$ cat src/rtl/apb_pkg.sv
// Shared definitions for the APB requester-side controller.
package apb_pkg;

  typedef enum logic [1:0] {
    APB_IDLE   = 2'd0,
    APB_SETUP  = 2'd1,
    APB_ACCESS = 2'd2
  } apb_state_t;

  // Number of bits needed to count 0..value-1 (0 for value <= 1).
  function automatic int unsigned clog2(input int unsigned value);
    int unsigned w;
    w = 0;
    for (int unsigned i = 0; i < 31; i++) begin
      if ((32'd1 << i) < value) w = i + 1;
    end
    return w;
  endfunction

endpackage

$ cat src/rtl/rr_arbiter.sv
// Combinational round-robin grant: first requester at or after the pointer, wrapping.
module rr_arbiter
  import apb_pkg::*;
#(
  parameter int unsigned NUM_REQ = 2
) (
  input  logic [NUM_REQ-1:0]        i_req,
  input  logic [clog2(NUM_REQ)-1:0] i_ptr,
  output logic [NUM_REQ-1:0]        o_grant
);

  localparam int unsigned PTR_W = clog2(NUM_REQ);

  logic [NUM_REQ-1:0] w_at_or_after;
  logic [NUM_REQ-1:0] w_hi_req;

  genvar gi;
  generate
    for (gi = 0; gi < NUM_REQ; gi++) begin : g_mask
      assign w_at_or_after[gi] = (PTR_W'(gi) >= i_ptr);
    end
  endgenerate

  // Lowest set bit among requests at/after the pointer, else lowest overall (wrap).
  always_comb begin
    w_hi_req = i_req & w_at_or_after;
    if (|w_hi_req) o_grant = w_hi_req & (~w_hi_req + NUM_REQ'(1));
    else           o_grant = i_req & (~i_req + NUM_REQ'(1));
  end

endmodule

$ cat src/rtl/apb_master_arbiter.sv
// APB requester-side controller: round-robin arbitration, APB phase sequencing,
// response return and a timeout guard against a non-responding slave.
module apb_master_arbiter
  import apb_pkg::*;
#(
  parameter int unsigned NUM_REQ = 2,
  parameter int unsigned ADDR_W  = 8,
  parameter int unsigned DATA_W  = 8,
  parameter int unsigned TIMEOUT = 16
) (
  input  logic                      P_clk,
  input  logic                      P_reset,
  input  logic [NUM_REQ-1:0]        req_valid,
  input  logic [NUM_REQ-1:0]        req_write,
  input  logic [NUM_REQ*ADDR_W-1:0] req_addr,
  input  logic [NUM_REQ*DATA_W-1:0] req_wdata,
  output logic [NUM_REQ-1:0]        req_ready,
  output logic [NUM_REQ-1:0]        rsp_valid,
  output logic [DATA_W-1:0]         rsp_rdata,
  output logic                      rsp_err,
  output logic                      P_sel,
  output logic                      P_enable,
  output logic                      P_write,
  output logic [ADDR_W-1:0]         P_addr,
  output logic [DATA_W-1:0]         P_wdata,
  input  logic [DATA_W-1:0]         P_rdata,
  input  logic                      P_ready,
  input  logic                      P_slverr
);

  localparam int unsigned PTR_W = clog2(NUM_REQ);
  localparam int unsigned CNT_W = clog2(TIMEOUT);

  apb_state_t          r_state, w_state_next;
  logic [PTR_W-1:0]    r_ptr, w_gidx, w_ptr_next;
  logic [NUM_REQ-1:0]  r_gnt, w_grant;
  logic                r_write, w_sel_write;
  logic [ADDR_W-1:0]   r_addr, w_sel_addr;
  logic [DATA_W-1:0]   r_wdata, w_sel_wdata;
  logic [CNT_W-1:0]    r_cnt;
  logic                w_timeout, w_done;
  logic [NUM_REQ-1:0]  r_rsp_valid;
  logic [DATA_W-1:0]   r_rsp_rdata;
  logic                r_rsp_err;

  rr_arbiter #(.NUM_REQ(NUM_REQ)) u_arb (
    .i_req   (req_valid),
    .i_ptr   (r_ptr),
    .o_grant (w_grant)
  );

  // Pick the winner's request fields and the pointer value that follows it.
  always_comb begin
    w_gidx      = '0;
    w_sel_write = 1'b0;
    w_sel_addr  = '0;
    w_sel_wdata = '0;
    for (int unsigned i = 0; i < NUM_REQ; i++) begin
      if (w_grant[i]) begin
        w_gidx      = PTR_W'(i);
        w_sel_write = req_write[i];
        w_sel_addr  = req_addr[i*ADDR_W +: ADDR_W];
        w_sel_wdata = req_wdata[i*DATA_W +: DATA_W];
      end
    end
    w_ptr_next = (w_gidx == PTR_W'(NUM_REQ-1)) ? '0 : w_gidx + PTR_W'(1);
  end

  // Next-state decode and APB/grant outputs; address/data are masked to 0 in IDLE.
  always_comb begin
    w_timeout    = (r_cnt == CNT_W'(TIMEOUT-1));
    w_done       = (r_state == APB_ACCESS) && (P_ready || w_timeout);
    w_state_next = r_state;
    req_ready    = '0;
    P_sel        = 1'b0;
    P_enable     = 1'b0;
    P_write      = 1'b0;
    P_addr       = '0;
    P_wdata      = '0;
    unique case (r_state)
      APB_IDLE: begin
        req_ready = w_grant;
        if (|w_grant) w_state_next = APB_SETUP;
      end
      APB_SETUP: begin
        P_sel        = 1'b1;
        P_write      = r_write;
        P_addr       = r_addr;
        P_wdata      = r_wdata;
        w_state_next = APB_ACCESS;
      end
      APB_ACCESS: begin
        P_sel    = 1'b1;
        P_enable = 1'b1;
        P_write  = r_write;
        P_addr   = r_addr;
        P_wdata  = r_wdata;
        if (w_done) w_state_next = APB_IDLE;
      end
      default: w_state_next = APB_IDLE;
    endcase
  end

  // State register, request capture, timeout counter and registered response.
  always_ff @(posedge P_clk) begin
    if (P_reset) begin
      r_state     <= APB_IDLE;
      r_ptr       <= '0;
      r_gnt       <= '0;
      r_write     <= 1'b0;
      r_addr      <= '0;
      r_wdata     <= '0;
      r_cnt       <= '0;
      r_rsp_valid <= '0;
      r_rsp_rdata <= '0;
      r_rsp_err   <= 1'b0;
    end else begin
      r_state     <= w_state_next;
      r_rsp_valid <= '0;
      r_rsp_rdata <= '0;
      r_rsp_err   <= 1'b0;
      unique case (r_state)
        APB_IDLE: begin
          if (|w_grant) begin
            r_gnt   <= w_grant;
            r_write <= w_sel_write;
            r_addr  <= w_sel_addr;
            r_wdata <= w_sel_wdata;
            r_ptr   <= w_ptr_next;
          end
        end
        APB_SETUP: r_cnt <= '0;
        APB_ACCESS: begin
          r_cnt <= r_cnt + CNT_W'(1);
          if (w_done) begin
            // A real P_ready wins over a coincident timeout.
            r_rsp_valid <= r_gnt;
            r_rsp_err   <= P_ready ? P_slverr : 1'b1;
            r_rsp_rdata <= (P_ready && !P_slverr && !r_write) ? P_rdata : '0;
          end
        end
        default: ;
      endcase
    end
  end

  assign rsp_valid = r_rsp_valid;
  assign rsp_rdata = r_rsp_rdata;
  assign rsp_err   = r_rsp_err;

endmodule

$ cat config.mk
export PLATFORM = ihp-sg13g2
export DESIGN_NAME = apb_master_arbiter
export DESIGN_NICKNAME = d
export VERILOG_FILES = /design/src/rtl/apb_pkg.sv /design/src/rtl/rr_arbiter.sv /design/src/rtl/apb_master_arbiter.sv
export SDC_FILE = /design/constraint.sdc
export NUM_CORES = 1
export LEC_CHECK = 0
export ABC_AREA = 1
export ABC_CLOCK_PERIOD_IN_PS = 1000
export BUFFER_PORTS_ARGS = -buffer_cell sg13g2_buf_2
export CELL_PAD_IN_SITES_DETAIL_PLACEMENT = 1
export CELL_PAD_IN_SITES_GLOBAL_PLACEMENT = 1
export CORE_ASPECT_RATIO = 1.2
export CORE_MARGIN = 30
export CORE_UTILIZATION = 34
export CTS_CLUSTER_DIAMETER = 200
export DETAILED_ROUTE_END_ITERATION = 12
export PLACE_DENSITY = 0.88
export SLEW_MARGIN = 20
export SYNTH_ARGS = -nofsm -noshare
export SYNTH_HDL_FRONTEND = slang
export SYNTH_SLANG_ARGS = --single-unit
$ cat constraint.sdc
create_clock -name P_clk -period 1 [get_ports P_clk]
set_clock_uncertainty 0.15 [all_clocks]
set_input_delay 0.1 -clock P_clk [delete_from_list [all_inputs] [get_ports P_clk]]
set_output_delay 0.1 -clock P_clk [all_outputs]
set_load 0.005 [all_outputs]
After elaboration in Yosys (flattened, before gate mapping):

Index checks and enable logic that the tools add are counted.
Widths: inputs -> output; s select.

* add/subtract/negate cells: 4
* multipliers: 0
* divide/modulo/power cells: 0
* $lt $le $gt $ge: 1
* equality and inequality tests: 5
* shift-type cells: 0
* mux-type cells: 20
* bitwise gates (word level): 8
* reduce and logical (&&, ||, !) cells: 15

Operators by type and width (count)
* $mux 8: 6
* $mux 1: 8
* $mux 2: 4
* $pmux 4 s2: 1
* $and 2x2->2: 3
* $pmux 2 s3: 1
* $reduce_or 2->1: 3
* $add 2x1->2 const B: 2
* $add 4x1->4 const B: 1
* $eq 4x4->1 const B: 1
* $ne 2x2->1 const B: 2
* $not 2->2: 2
* $reduce_and 2->1: 2
* $reduce_or 4->1: 1
* $logic_and 1x1->1: 3
* $not 1->1: 3
* $reduce_or 3->1: 1
* $eq 2x1->1 const B: 1
* $eq 2x2->1 const B: 1
* $logic_not 1->1: 2
* $logic_not 2->1: 1
* $reduce_bool 2->1: 1
* $add 1x1->1 const B: 1
* $ge 1x1->1 const A: 1
* $logic_or 1x1->1: 1

* register bits after elaboration: 37
* latch bits: 0
* memory bits (writable): 0
* bits in read-only memories: 0
* output and inout port bits: 32
* memories: 0

Depth between registers and ports, before layout:

Gate-level depths: netlist (run 1).

* depth after elaboration: 9
* gate-level depth with buffers: 8
* gate-level depth less buffers: 8

By module:

From an unflattened synthesis (run 1), not the netlist that was laid out.

* cells, all modules: 234
* area total of the unflattened synthesis: 3719.5 um^2

Modules (own cells, without submodules)
* apb_master_arbiter: instances 1, cells each 229, area each 3665.1 um^2
* rr_arbiter: instances 1, cells each 5, area each 54.4 um^2

Least setup slack after synthesis (run 1):

Ideal clock, no wire load.

* path kind: reg2reg
* from: register r_state[0]
* to: register r_write
* arrival time: 0.712 ns
* required time: 0.731 ns
* path slack: 0.019 ns
* cell stages (with the launch flop): 8
* path through: dfrbpq_1 -> nor2_2 -> inv_2 -> nor2_2 -> inv_4 -> buf_8 -> nand2_2 -> nor2b_2

* word-level cells in the longest chain between the ends: 2

RTL lines
* start: declaration: line apb_master_arbiter.sv:34 `apb_state_t r_state, w_state_next;`
* start signal: assignment: line apb_master_arbiter.sv:118 `r_state <= w_state_next;`
* $logic_not 2->1: line apb_master_arbiter.sv:122 `unique case (r_state)`
* $reduce_and 2->1 (no line)
* end signal: assignment: line apb_master_arbiter.sv:126 `r_write <= w_sel_write;`
* end: declaration: line apb_master_arbiter.sv:37 `logic r_write, w_sel_write;`

No other way between the ends.
A chain may end at the register's enable or synchronous reset.

Final worst setup path (run 1):

* from: register r_state[1]
* to: register r_gnt[1]

* word-level cells in the longest chain between the ends: 2

RTL lines
* $logic_not 2->1: line apb_master_arbiter.sv:122
* $reduce_and 2->1 (no line)
* end signal: assignment: line apb_master_arbiter.sv:125 `r_gnt <= w_grant;`
* end: declaration: line apb_master_arbiter.sv:36 `logic [NUM_REQ-1:0] r_gnt, w_grant;`

No other way between the ends.

==> impl_summary.md, run 1 <==
Status
The checks that failed: negative hold slack, negative setup slack. The flow ran to the end, but the final reports show violations.

Worst setup path
The type of the worst setup path is flip-flop to flip-flop. The capture point of the worst reg-to-reg path is r_gnt[1]. The worst setup path startpoint is r_state[1]. The launch point of the worst reg-to-reg path is r_state[1]. The setup check on the worst reg-to-reg path leaves a slack of -0.19 ns. The arrival time at the worst endpoint is 1.14 ns. The worst endpoint required time is 0.95 ns. Of all nets on the critical path, the largest fanout is 2. The critical path startpoint category is a flip-flop.

The kind of end point of the critical path is a flip-flop. The critical path buffer and inverter count is 6. The worst-case reg-to-reg path depth is 9. The most numerous cell type found on the critical path is buf_1. The most critical setup path has its endpoint at r_gnt[1].

The cell at the slowest stage of the critical path is dfrbpq_2. On the critical path the largest part of the delay comes from buffers and inverters. Walking the worst path, the cells encountered are buf_1, nor2_2, buf_2, nand2_2, buf_1, buf_1, buf_1, buf_1, a21oi_1. On the worst path, the slowest cell contributes a delay of 0.20 ns.

Counting buffers and inverters, the worst setup path is 9 cells deep.

Power and ir drop
Total power for the finished layout comes to 3690 µW. The largest voltage drop on the vdd net is 0.00620 V. The areal power density over the cells is 629 nW/µm². For this design the static power due to leakage is 0.268 µW.

Timing
For the final routed database, the setup TNS stands at -6.23 ns. The final worst hold slack is -0.00216 ns. The number of max-slew violations in the final report is 0. In the finished design, the share of the clock period the worst path needs comes to 1.19. The number of max-fanout violations in the final report was 0. The pin slew with the least headroom to its limit is 0.203 ns.

Setup violations remaining at the end of the flow were counted as 52. The highest clock rate is 0.838 GHz. Headroom to the max-slew limit came out at 0.919. The routed design could run at a clock period as short as 1.19 ns. Setup slack on the critical path of the routed design comes to -0.194 ns.

The count of endpoints failing hold in the final timing report came to 2. Setup repair after global routing could not meet its margin everywhere.

Finish
The total number of nets in the final design is 486. Compared with the post-synthesis result, the final layout area differs by 64.2%. The share of layout cells above drive strength 1 is 0.399. The multi-input logic area is 1640 µm². The number of cells in the finished layout apart from fillers is 439. The number of diodes is 0. The sequential cell area is 1820 µm². After filler insertion, the fill cell instance count of the layout stands at 717.

Global route
The via count of the first global-routing pass is 2,311. The number of antenna violations at the first check in global routing is 0. The total overflow reported by the global router is 0.

The pin count of the biggest net entering global routing is 9. In the global route stage, overall resource usage came out at 0.0620. The first global-routing pass estimated 17,500 µm of wire.

Logic synthesis
Of the synthesized area, sequential elements account for 0.508. The number of synthesized register bits is 37. After synthesis, the mean cell area works out to 14.6 µm². The count of warnings emitted by yosys is 1. After synthesis the cells add up to 3570 µm². The synthesized netlist cell count is 245. The post-synthesis cell type count is 21.

Route
The Metal2 wire length is 7950 µm. In the routed design, unresolved DRC markers number 0. The topmost layer with routed signal wires is Metal4. The amount of wire on Metal3 after detailed routing is 4480 µm.

The count of TritonRoute iterations in the first routing pass is 4. The average via count per standard cell is 5.27. The routed wirelength normalized by instance count is 29.5 µm. The routed layout has 2,315 vias. The amount of wire on Metal4 after detailed routing is 528 µm. The count of nets left with antenna violations once routing finished came out at 0.

The first routing iteration left 104 violations. The final layout contains routed wiring with a total length of 13,000 µm.

Clock network
TritonCTS built the clock tree. The post-CTS clock slew at the launch and capture registers of the worst setup and hold paths is 0.04 ns. The total CTS buffers is 9. The H-tree generated during clock tree synthesis spans 3 levels. Clock latency on the worst-skew pair, taken at its later pin, is 0.23 ns. The clock root buffer is buf_4.

Clock tree synthesis found a total of 37 sinks. No sink is reached through more buffers than the 2 on the longest clock path.

Floorplan
The flow inserted 0 tap cells. The die covers 26,400 µm². For this configuration, the core starts out at a cell density of 0.349. The total area inside the core boundary comes to 10,200 µm². The die is 172 µm tall.

The total number of placement rows is 29. The x dimension of the die is 154 µm. The boundary pin count is 80.

Min path
In this run the worst hold path is classified as primary input to flip-flop.

Placement
The minimum setup slack after placement is -0.0393 ns. The congestion estimate from routability-driven global placement came to 0.542. The half-perimeter wire length after placement is 8270 µm.

The count of buffers from port buffering is 79. The instance count after placement with tap cells included is 381.

Run
The max-cap violation count is 0.
registers in the layout, indices dropped and copies added, names as in the netlist:
name,cells
r_addr,8
r_cnt,4
r_gnt,2
r_ptr,1
r_state,2
r_wdata,8
r_write,1
rsp_err,1
rsp_rdata,8
rsp_valid,2
area by class of cell:
| class | instances | area share |
|---|---|---|
| Tie cell | 37 | 0.0458 |
| Sequential cell | 37 | 0.310 |
| Timing Repair Buffer | 156 | 0.312 |
| Inverter | 24 | 0.0266 |
| Multi-Input combinational cell | 173 | 0.281 |
| Clock buffer | 9 | 0.0223 |
| Clock inverter | 3 | 0.00279 |
layout by cell type (no fill, tap or decap), types with 7 or more instances in the layout:
master and instances:
tiehi 37, buf_1 24, buf_8 9, nand2_2 13
dlygate4sd3_1 33, o21ai_1 14, dfrbpq_1 34, inv_1 19
nor2b_2 12, nand3_1 15, buf_2 86, nor2_2 21
nand2_1 51, nor2_1 18, nor2b_1 7, buf_4 11
routing by layer:
layer | vias up | track usage
Metal1 | 1154 | -
Metal2 | 1084 | 0.180
Metal3 | 77 | 0.0811
Metal4 | 0 | 0
Metal5 | - | 0
synthesized netlist by cell type:
cell type / n / share of area
nand2_1: 59 / 0.12
dfrbpq_1: 37 / 0.51
nor2_1: 35 / 0.071
inv_1: 20 / 0.031
nand3_1: 15 / 0.038
nor2b_1: 15 / 0.038
o21ai_1: 14 / 0.036
a21oi_1: 8 / 0.020
nor4_1: 8 / 0.024
nand2_2: 5 / 0.015
buf_8: 4 / 0.026
nor2_2: 4 / 0.012
nor2b_2: 4 / 0.014
and2_1: 3 / 0.0076
buf_2: 3 / 0.0076
nor3_1: 3 / 0.0076
buf_4: 2 / 0.0081
inv_2: 2 / 0.0041
inv_4: 2 / 0.0061
buf_1: 1 / 0.0020
tiehi: 1 / 0.0020
report_power, final:
group	internal, µW	switching, µW
clock	338	355
sequential	2130	34.5
combinational	442	389
total	2910	779
worst reg2reg max path, stage delays in order, from the launching register on:
cell and delay (ns):
dfrbpq_2 0.20, buf_1 0.08, nor2_2 0.07, buf_2 0.10, nand2_2 0.08, buf_1 0.09, buf_1 0.06, buf_1 0.06
buf_1 0.07, a21oi_1 0.08
stage by stage:
stage          utilization  hold WS (ns)  area, µm²
3_3_place_gp         0.459         0.108       4680
4_1_cts              0.548       0.00216       5600
5_1_grt              0.574      -0.00789       5860
2_1_floorplan            -       0.00272       3830
6_report             0.574      -0.00216       5860
3_5_place_dp         0.459         0.113       4680
worst min-delay path by stage:
stage | from | endpoint | cells past startpoint
6_report | req_wdata[9] | r_wdata[1] | 5
2_1_floorplan | P_reset | r_gnt[0] | 1
4_1_cts | req_addr[5] | r_addr[5] | 5
5_1_grt | req_wdata[9] | r_wdata[1] | 5
3_5_place_dp | P_rdata[1] | rsp_rdata[1] | 3
3_3_place_gp | P_rdata[1] | rsp_rdata[1] | 3
cells by family (layout without fill, tap and decap cells):
group / count (synthesis) / count (layout) / share of synthesized area
other cells: 1 / 37 / 0.00203
buf+inv: 34 / 192 / 0.0849
compound gates: 22 / 22 / 0.0560
simple gates: 151 / 151 / 0.349
flops: 37 / 37 / 0.508
timing repair:
action                                  4_1_cts  5_1_grt
endpoints found under the setup margin       41       55
hold buffers                                 32        1
gates resized for setup                      37       37
endpoints found under the hold margin        22        1
setup buffers                                 9        7
pin swaps                                    19        7
Power figures use the tool's default switching activity.
==> inputs of run 2 (changes only) <==
Settings changed: ABC_AREA 1 to default, CORE_UTILIZATION 34 to 36, PLACE_DENSITY 0.88 to 0.89.
==> run 2 against run 1 <==
The flow finishes with violations (negative setup slack). Register-to-register slack got worse by 0.04 ns. Power grew 1.5%. Routed wire length rose by 5.3%. Non-clock buffer count rose by 10. Clock power grew 11%. Via count is 8.9% higher. Hold slack better by 0.057 ns. Sequential share of layout area down 0.79 points. Largest cell class unchanged. Largest power group unchanged. First-iteration DRC count is 97% higher. Count of clock-buffer cells in the layout increased by 4. Design area up 2.5%. Combinational power fell by 2%.
==> impl_summary.md, run 2 <==
Power and ir drop
The total power draw is 3740 µW. In this run the power density over the cells is 623 nW/µm². The largest voltage drop on the vdd net is 0.00733 V. In this run the static leakage power is 0.253 µW.

Placement
At the end of routability-driven placement, the weighted congestion stood at 0.538. The half-perimeter wire length after placement is 8970 µm. The minimum setup slack after placement is -0.0723 ns. The count of buffers added on input and output ports is 79. Summing all placed instances gives a cell area of 4880 µm².

Status
The run finished, with violations left. The checks that failed: negative setup slack.

Route
Using the TritonRoute via totals, the vias-per-cell ratio works out to 5.92. The first detailed-routing pass took 4 iterations. For this block, the initial DRC count from the detailed router was 205.

The total number of vias is 2,520. Dividing the detail-routed wire length by the instance count gives 32.0 µm. The final routed DRC violation total is 0.

The wire length after detailed routing is 13,600 µm. In this run the remaining antenna-violating nets after routing total 0.

Logic synthesis
The post-synthesis cell type count is 29. The fraction of the mapped netlist area in simple logic gates is 0.204. Synthesis produced a netlist whose cell count is 232. The most frequently used flop master after synthesis is dfrbpq_1. The number of synthesized register bits is 37. After synthesis, the most frequently instantiated cells are dfrbpq_1 (37), a221oi_1 (34), and2_1 (27).

The count of warnings emitted by yosys is 1. The netlist area before placement is 3760 µm². The area fraction in compound gates after synthesis is 0.197. Ranked by total cell area, the synthesized netlist is headed by dfrbpq_1 (48%), a221oi_1 (13%), and2_1 (6.5%). Of the total synthesized cell area, the portion taken by XOR and XNOR cells is 0.00386. By area, the combinational part of the netlist is dominated by simple AND/OR/NAND/NOR gates.

The cell with the most instances after synthesis is dfrbpq_1. dfrbpq_1 takes more of the synthesized area than any other cell. After synthesis, the share of cell area in mux cells is 0.00483. The sequential cell area fraction in the yosys report is 0.482.

The synthesized area per cell is 16.2 µm². The share of the synthesized area in the top cell type is 0.482.

Timing
At the pin with the least slew margin, the transition time is 0.221 ns. The shortest clock period the worst path allows after layout is 1.23 ns. The number of max-slew violations in the final report is 0. The count of endpoints failing hold in the final timing report is 0. The worst pin sits at a relative slew slack of 0.912. The number of setup violations in the final report is 55. The highest clock rate is 0.811 GHz. On the final layout, the worst hold slack is 0.0546 ns. Setup repair after global routing could not meet its margin everywhere. The aggregate negative setup slack is -8.04 ns. Setup slack on the critical path of the routed design comes to -0.233 ns.

The number of max-fanout violations in the final report is 0. The fraction of the cycle the final worst path needs is 1.23.

Floorplan
The die extent in y is 172 µm. The flow inserted 0 tap cells. 80 I/O pins were placed. The x dimension of the die is 153 µm. After floorplanning, the core was divided into 29 placement rows.

The initial utilization of the core area, before any placement, comes to 0.370. After floorplanning, the core was sized to cover 10,200 µm². The die footprint is 26,400 µm².

Worst setup path
The critical path goes through buf_8, nor2_2, buf_8, and3_1, buf_1, buf_1, buf_2, o21ai_1. The worst setup path is launched from a flip-flop. Along the worst path, the maximum fanout reaches 4.

For flop-to-flop paths, the worst setup slack is -0.23 ns. For this design, the slowest cell found on the critical path is dfrbpq_2. The worst stage delay on the critical path is 0.20 ns. STA puts the critical path data arrival time at 1.18 ns. The worst endpoint required time is 0.95 ns. The worst setup path is captured at a flip-flop. Measured in cells, the most critical reg-to-reg path has a length of 8. The worst setup path is of the flip-flop to flip-flop kind.

The capture point of the worst reg-to-reg path is r_gnt[0]. The startpoint identified for the worst register-to-register timing path is r_state[0].

Finish
In the final layout, flip-flops and latches occupy 1820 µm². Of the cells placed in the final design, the portion with a size suffix greater than 1 is 0.345. The leading cell type in the layout, fill and taps excluded is buf_2. The layout has 709 filler cells. The number of antenna diodes in the final layout is 0. Compared with the post-synthesis result, the final layout area differs by 59.7%. The total number of nets in the final design is 469. The total non-filler cell area in the finished layout is 6010 µm². The multi-input logic area is 1660 µm². In the layout the commonest cells are buf_2 (90), tiehi (37), dfrbpq_1 (35), a221oi_1 (34), buf_1 (33).

Clock network
The number of H-tree branching levels is 3. The count of clock tree sinks is 37. The CTS tree is done.

In this run the deepest clock path goes through 2 buffers. The total CTS buffers is 9. The clock insertion delay at the later pin of the skew report is 0.23 ns.

The post-CTS clock slew at the launch and capture registers of the worst setup and hold paths is 0.05 ns. The tree is rooted in a buf_4.

Min path
The launch instance of the worst min-delay path is req_valid[0]. The worst min-delay path class is primary input to flip-flop. Counting instances, the worst hold path has a depth of 4.

The path with the worst hold slack has its endpoint at r_wdata[5].

Run
Across the run, the number of max-cap violations was 0.

Global route
The first-pass GRT wire length is 19,200 µm. The global-route usage over all layers is 0.0669. The number of antenna violations at the first check in global routing is 0.

Global routing finished with a remaining overflow of 0. The pin count of the biggest net entering global routing is 9. The via count of the first global-routing pass is 2,572.
[run 2: cell types whose count changed after synthesis, moves of 8 or more]
| cell | change |
|---|---|
| nor4_1 | -8 |
| buf_1 | +9 |
| nand4_1 | +8 |
| a221oi_1 | +34 |
| and2_1 | +24 |
| o21ai_1 | -9 |
| a21oi_1 | +13 |
| nand2_1 | -52 |
| nor2b_1 | -10 |
| nor2_1 | -31 |
[run 2: worst max path at each step]
stage,startpoint,to,depth (start not counted)
after floorplan,r_state[0],rsp_rdata[0],7
after global placement,req_valid[1],r_wdata[2],5
after detailed placement,req_valid[1],r_wdata[2],5
after CTS,r_state[0],P_wdata[6],6
after global routing,r_state[0],P_addr[4],7
final,r_state[0],r_gnt[0],8
[run 2: metal layers]
metal	vias up	wire (µm)	GRT usage
Metal5	-	12	0
Metal4	2	1060	0.00123
Metal3	157	4990	0.0897
Metal2	1151	7580	0.190
Metal1	1210	-	-
[run 2: worst max-delay path, delay by kind of cell (launching register included)]
kind | cells | cell delay (ns)
buffers and inverters | 5 | 0.46
flip-flops | 1 | 0.20
AND/OR/NAND/NOR | 2 | 0.21
AO/OA/AOI/OAI | 1 | 0.07
[run 2: power by group]
part | total (µW) | internal [µW] | switching [µW]
combinational | 813 | 412 | 401
sequential | 2160 | 2130 | 29.9
clock | 770 | 384 | 385
[run 2: logic make-up (layout without fill, tap and decap cells)]
group	count (synthesis)	in the layout
buffers and inverters	48	206
AO/OA/AOI/OAI	61	61
XOR/XNOR	1	1
multiplexers	1	1
AND/OR/NAND/NOR	83	83
flip-flops	37	37
other	1	37
[run 2: metrics by stage]
| step | instances | util |
|---|---|---|
| floorplan | 268 | - |
| global placement | 367 | 0.480 |
| detailed placement | 367 | 0.480 |
| CTS | 424 | 0.573 |
| global route | 426 | 0.591 |
| finish | 426 | 0.591 |
[run 2: cell type report]
| cell class | instances | share of cell area |
|---|---|---|
| inverter | 24 | 0.0248 |
| sequential | 37 | 0.302 |
| tie | 37 | 0.0447 |
| clock inverter | 3 | 0.00272 |
| multi-input combinational | 146 | 0.276 |
| timing repair buffer | 166 | 0.323 |
| clock buffer | 13 | 0.0266 |
[run 2: timing repair]
action	CTS	global route
gates resized for setup	36	23
pin swaps	13	7
hold endpoints to repair	31	0
hold buffers	28	0
endpoints found under the setup margin	47	55
setup buffers	13	3
==> inputs of run 3 (changes only) <==
Settings changed: ABC_AREA from default to 1, CORE_UTILIZATION 36 to 34, CTS_CLUSTER_SIZE from default to 6, GPL_TIMING_DRIVEN from default to 0, PLACE_DENSITY 0.89 to 0.88.
==> run 3 against run 2 <==
The run still ends with negative setup slack unresolved. Design area increased by 6.0%. Core utilization increased by 3.2 points. Critical endpoint is now P_wdata[7]. Register-to-register slack about the same.
==> impl_summary.md, run 3 (synthesis results as in run 1) <==
Status
The run finished, with violations left. The final reports fail on negative setup slack.

Worst setup path
Tracing the worst setup path back leads to its startpoint at r_state[1]. The worst endpoint required time is 0.75 ns. The number of cells on the worst reg-to-reg path is 8. The worst reg-to-reg setup slack is -0.24 ns. The capture point of the worst reg-to-reg path is rsp_rdata[3].

The worst setup path is captured at an output pin. The worst setup path is launched from a flip-flop. The launch point of the worst reg-to-reg path is r_state[1]. Of all nets on the critical path, the largest fanout is 8.

The arrival time at the worst endpoint is 1.01 ns. By startpoint and endpoint, the worst setup path is classified as flip-flop to output pin.

Power and ir drop
In this run the power spent charging and discharging nets is 900 µW. The analysis attributes to cell leakage a power of 0.248 µW. The share of total power dissipated in the clock network is 0.188. Of the total power, registers draw 0.549. Of the total power, the share spent switching nets is 0.228.

In this run the power density over the cells is 620 nW/µm². Total power for the finished layout comes to 3940 µW. The combinational power share is 0.263. Across the VDD grid, the largest voltage drop is 0.0111 V.

The internal power of the cells is 3040 µW.

Clock network
The clock passes through at most 2 buffers. The number of H-tree branching levels is 3. CTS placed an instance of buf_4 at the clock tree root. The total CTS buffers is 9.

The clock insertion delay at the later pin of the skew report is 0.23 ns. The post-CTS clock slew at the launch and capture registers of the worst setup and hold paths is 0.05 ns. The count of clock tree sinks is 37. TritonCTS built the clock tree.

Finish
0 antenna diodes ended up in the layout. The number of fill cells is 677. The leading cell type in the layout, fill and taps excluded is buf_2. Of the cells placed in the final design, the portion with a size suffix greater than 1 is 0.444. The finished layout holds 450 standard cells, fillers aside. The total number of nets in the final design is 497.

Relative to the synthesized area, the layout overhead comes to 78.5%. Once layout is complete, the utilization of the core stands at 0.624. In the layout the commonest cells are buf_2 (83), nand2_1 (47), tiehi (37), dfrbpq_1 (34), dlygate4sd3_1 (33).

Min path
In this run the most critical hold path is launched from req_addr[0]. The hold path depth is 5. The hold-critical path endpoint is r_addr[0]. The path class of the tightest hold or removal check is primary input to flip-flop.

Route
After detailed routing, the number of vias per cell comes to 5.64. The count of routing violations after the opening detailed-route iteration is 184. The total number of vias is 2,538. In this run the remaining antenna-violating nets after routing total 0. After detailed routing, the average wire length per cell comes to 33.3 µm. Before antenna repair, the detailed router went through 4 iterations. Wires add up to 15,000 µm. After detailed routing, the number of remaining DRC violations is 0.

Global route
For this run, the total global-route usage over all layers was measured as 0.0685. The first global-routing pass estimated 19,200 µm of wire. The Metal4 track demand over resource is 0.00474. For this run, global-route usage on Metal2 was measured as 0.198. The most congested layer reported by global routing is Metal2. The total overflow reported by the global router is 0. The number of antenna violations at the first check in global routing is 0.

Entering global routing, the biggest net connects 9 pins. The via count of the first global-routing pass is 2,409. The Metal3 routing resource usage after global routing is 0.0868.

Floorplan
The die covers 26,400 µm². The placeable core area is 10,200 µm². Tap insertion was completed with 0 tapcells.

The floorplan has 29 rows. Measured along the x axis, the die boundary spans 154 µm. In this run the count of I/O pins placed on the die edge is 80. Measured along the y axis, the die boundary spans 172 µm. The effective utilization at floorplan is 0.349.

Timing
Setup repair after global routing could not meet its margin everywhere. The number of max-fanout violations in the final report was 0. The pin slew with the least headroom to its limit is 0.237 ns. The routed design could run at a clock period as short as 1.26 ns. The number of setup violations in the final report is 58. For this run, the top clock speed supported by timing is 0.797 GHz. The number of max-slew violations in the final report came to 0.

The least setup slack across all paths after layout is -0.255 ns. The count of endpoints failing hold in the final timing report is 0. Dividing the final minimum period by the clock period gives 1.26.

In this run the tightest slew margin relative to its limit is 0.906.

Placement
The half-perimeter wire length after placement is 8240 µm. At the placement stage, the worst setup path has a slack of -0.460 ns. Routability-driven placement finished with a final weighted congestion of 0.544. Counting tap cells, the placed design contains a total of 371 instances.

Port buffering added 78 buffers.

Run
Max-cap violations in this run came to 0.
-- run 3: changes by cell type in the layout (fill, tap and decap cells not counted), sizes merged, moves of 8 or more --
cell / delta
buf: -8
nor4: +8
a21oi: -13
o21ai: +9
nor2: +34
and2: -24
nand4: -8
nand2: +56
a221oi: -34
nor2b: +14
-- run 3: routing by layer --
| layer | wire length, µm | share of wire | up-vias |
|---|---|---|---|
| Metal1 | - | - | 1174 |
| Metal2 | 9020 | 0.60 | 1241 |
| Metal3 | 5150 | 0.34 | 123 |
| Metal4 | 811 | 0.054 | 0 |
| Metal5 | 0 | 0 | - |
-- run 3: cell type report --
cell class,count,area [µm²],share of cell area
flip-flops and latches,37,1820,0.286
repair buffers,158,2000,0.314
tie cells,37,269,0.0422
clock inverters,3,16.3,0.00256
plain buffers,9,249,0.0390
multi-input cells,173,1720,0.270
inverters,24,163,0.0256
clock buffers,9,131,0.0205
-- run 3: how the worst max path moves through the flow --
stage | endpoint | slack (ns) | depth (start not counted)
3_3_place_gp | P_wdata[7] | -0.16 | 8
4_1_cts | P_addr[1] | -0.22 | 9
5_1_grt | P_wdata[7] | -0.34 | 9
2_1_floorplan | r_write | 0.02 | 7
6_report | P_wdata[7] | -0.26 | 9
3_5_place_dp | r_addr[1] | -0.46 | 9
-- run 3: through the flow --
step	TNS, ns	hold slack [ns]	cell area, µm²
3_3_place_gp	-3.60	0.106	4540
3_5_place_dp	-13.04	0.109	4620
2_1_floorplan	0	0.00272	3830
6_report	-11.20	0.0125	6370
4_1_cts	-6.80	-0.0301	6010
5_1_grt	-15.27	-0.00252	6370
-- run 3: worst max-delay path, stage by stage, from the launching register on --
cell,delay (ns)
dfrbpq_2,0.21
inv_4,0.03
nor2_2,0.08
inv_2,0.05
nand2_2,0.05
inv_4,0.04
buf_8,0.08
buf_16,0.08
nor2_2,0.05
buf_2,0.09
-- run 3: timing repair --
action | 4_1_cts | 5_1_grt
hold buffers | 31 | 2
endpoints found under the hold margin | 28 | 2
gates cloned | 0 | 0
resized for setup | 89 | 38
pin swaps | 21 | 14
endpoints found under the setup margin | 53 | 57
setup buffers | 28 | 12
-- run 3: power by group through the flow --
stage / Sequential (µW) / Clock (µW) / Combinational (µW)
after floorplan: 2170 / 0 / 326
after CTS: 2160 / 714 / 912
after global placement: 2180 / 0 / 501
after global routing: 2170 / 809 / 1100
final: 2170 / 743 / 1040
after detailed placement: 2180 / 0 / 540
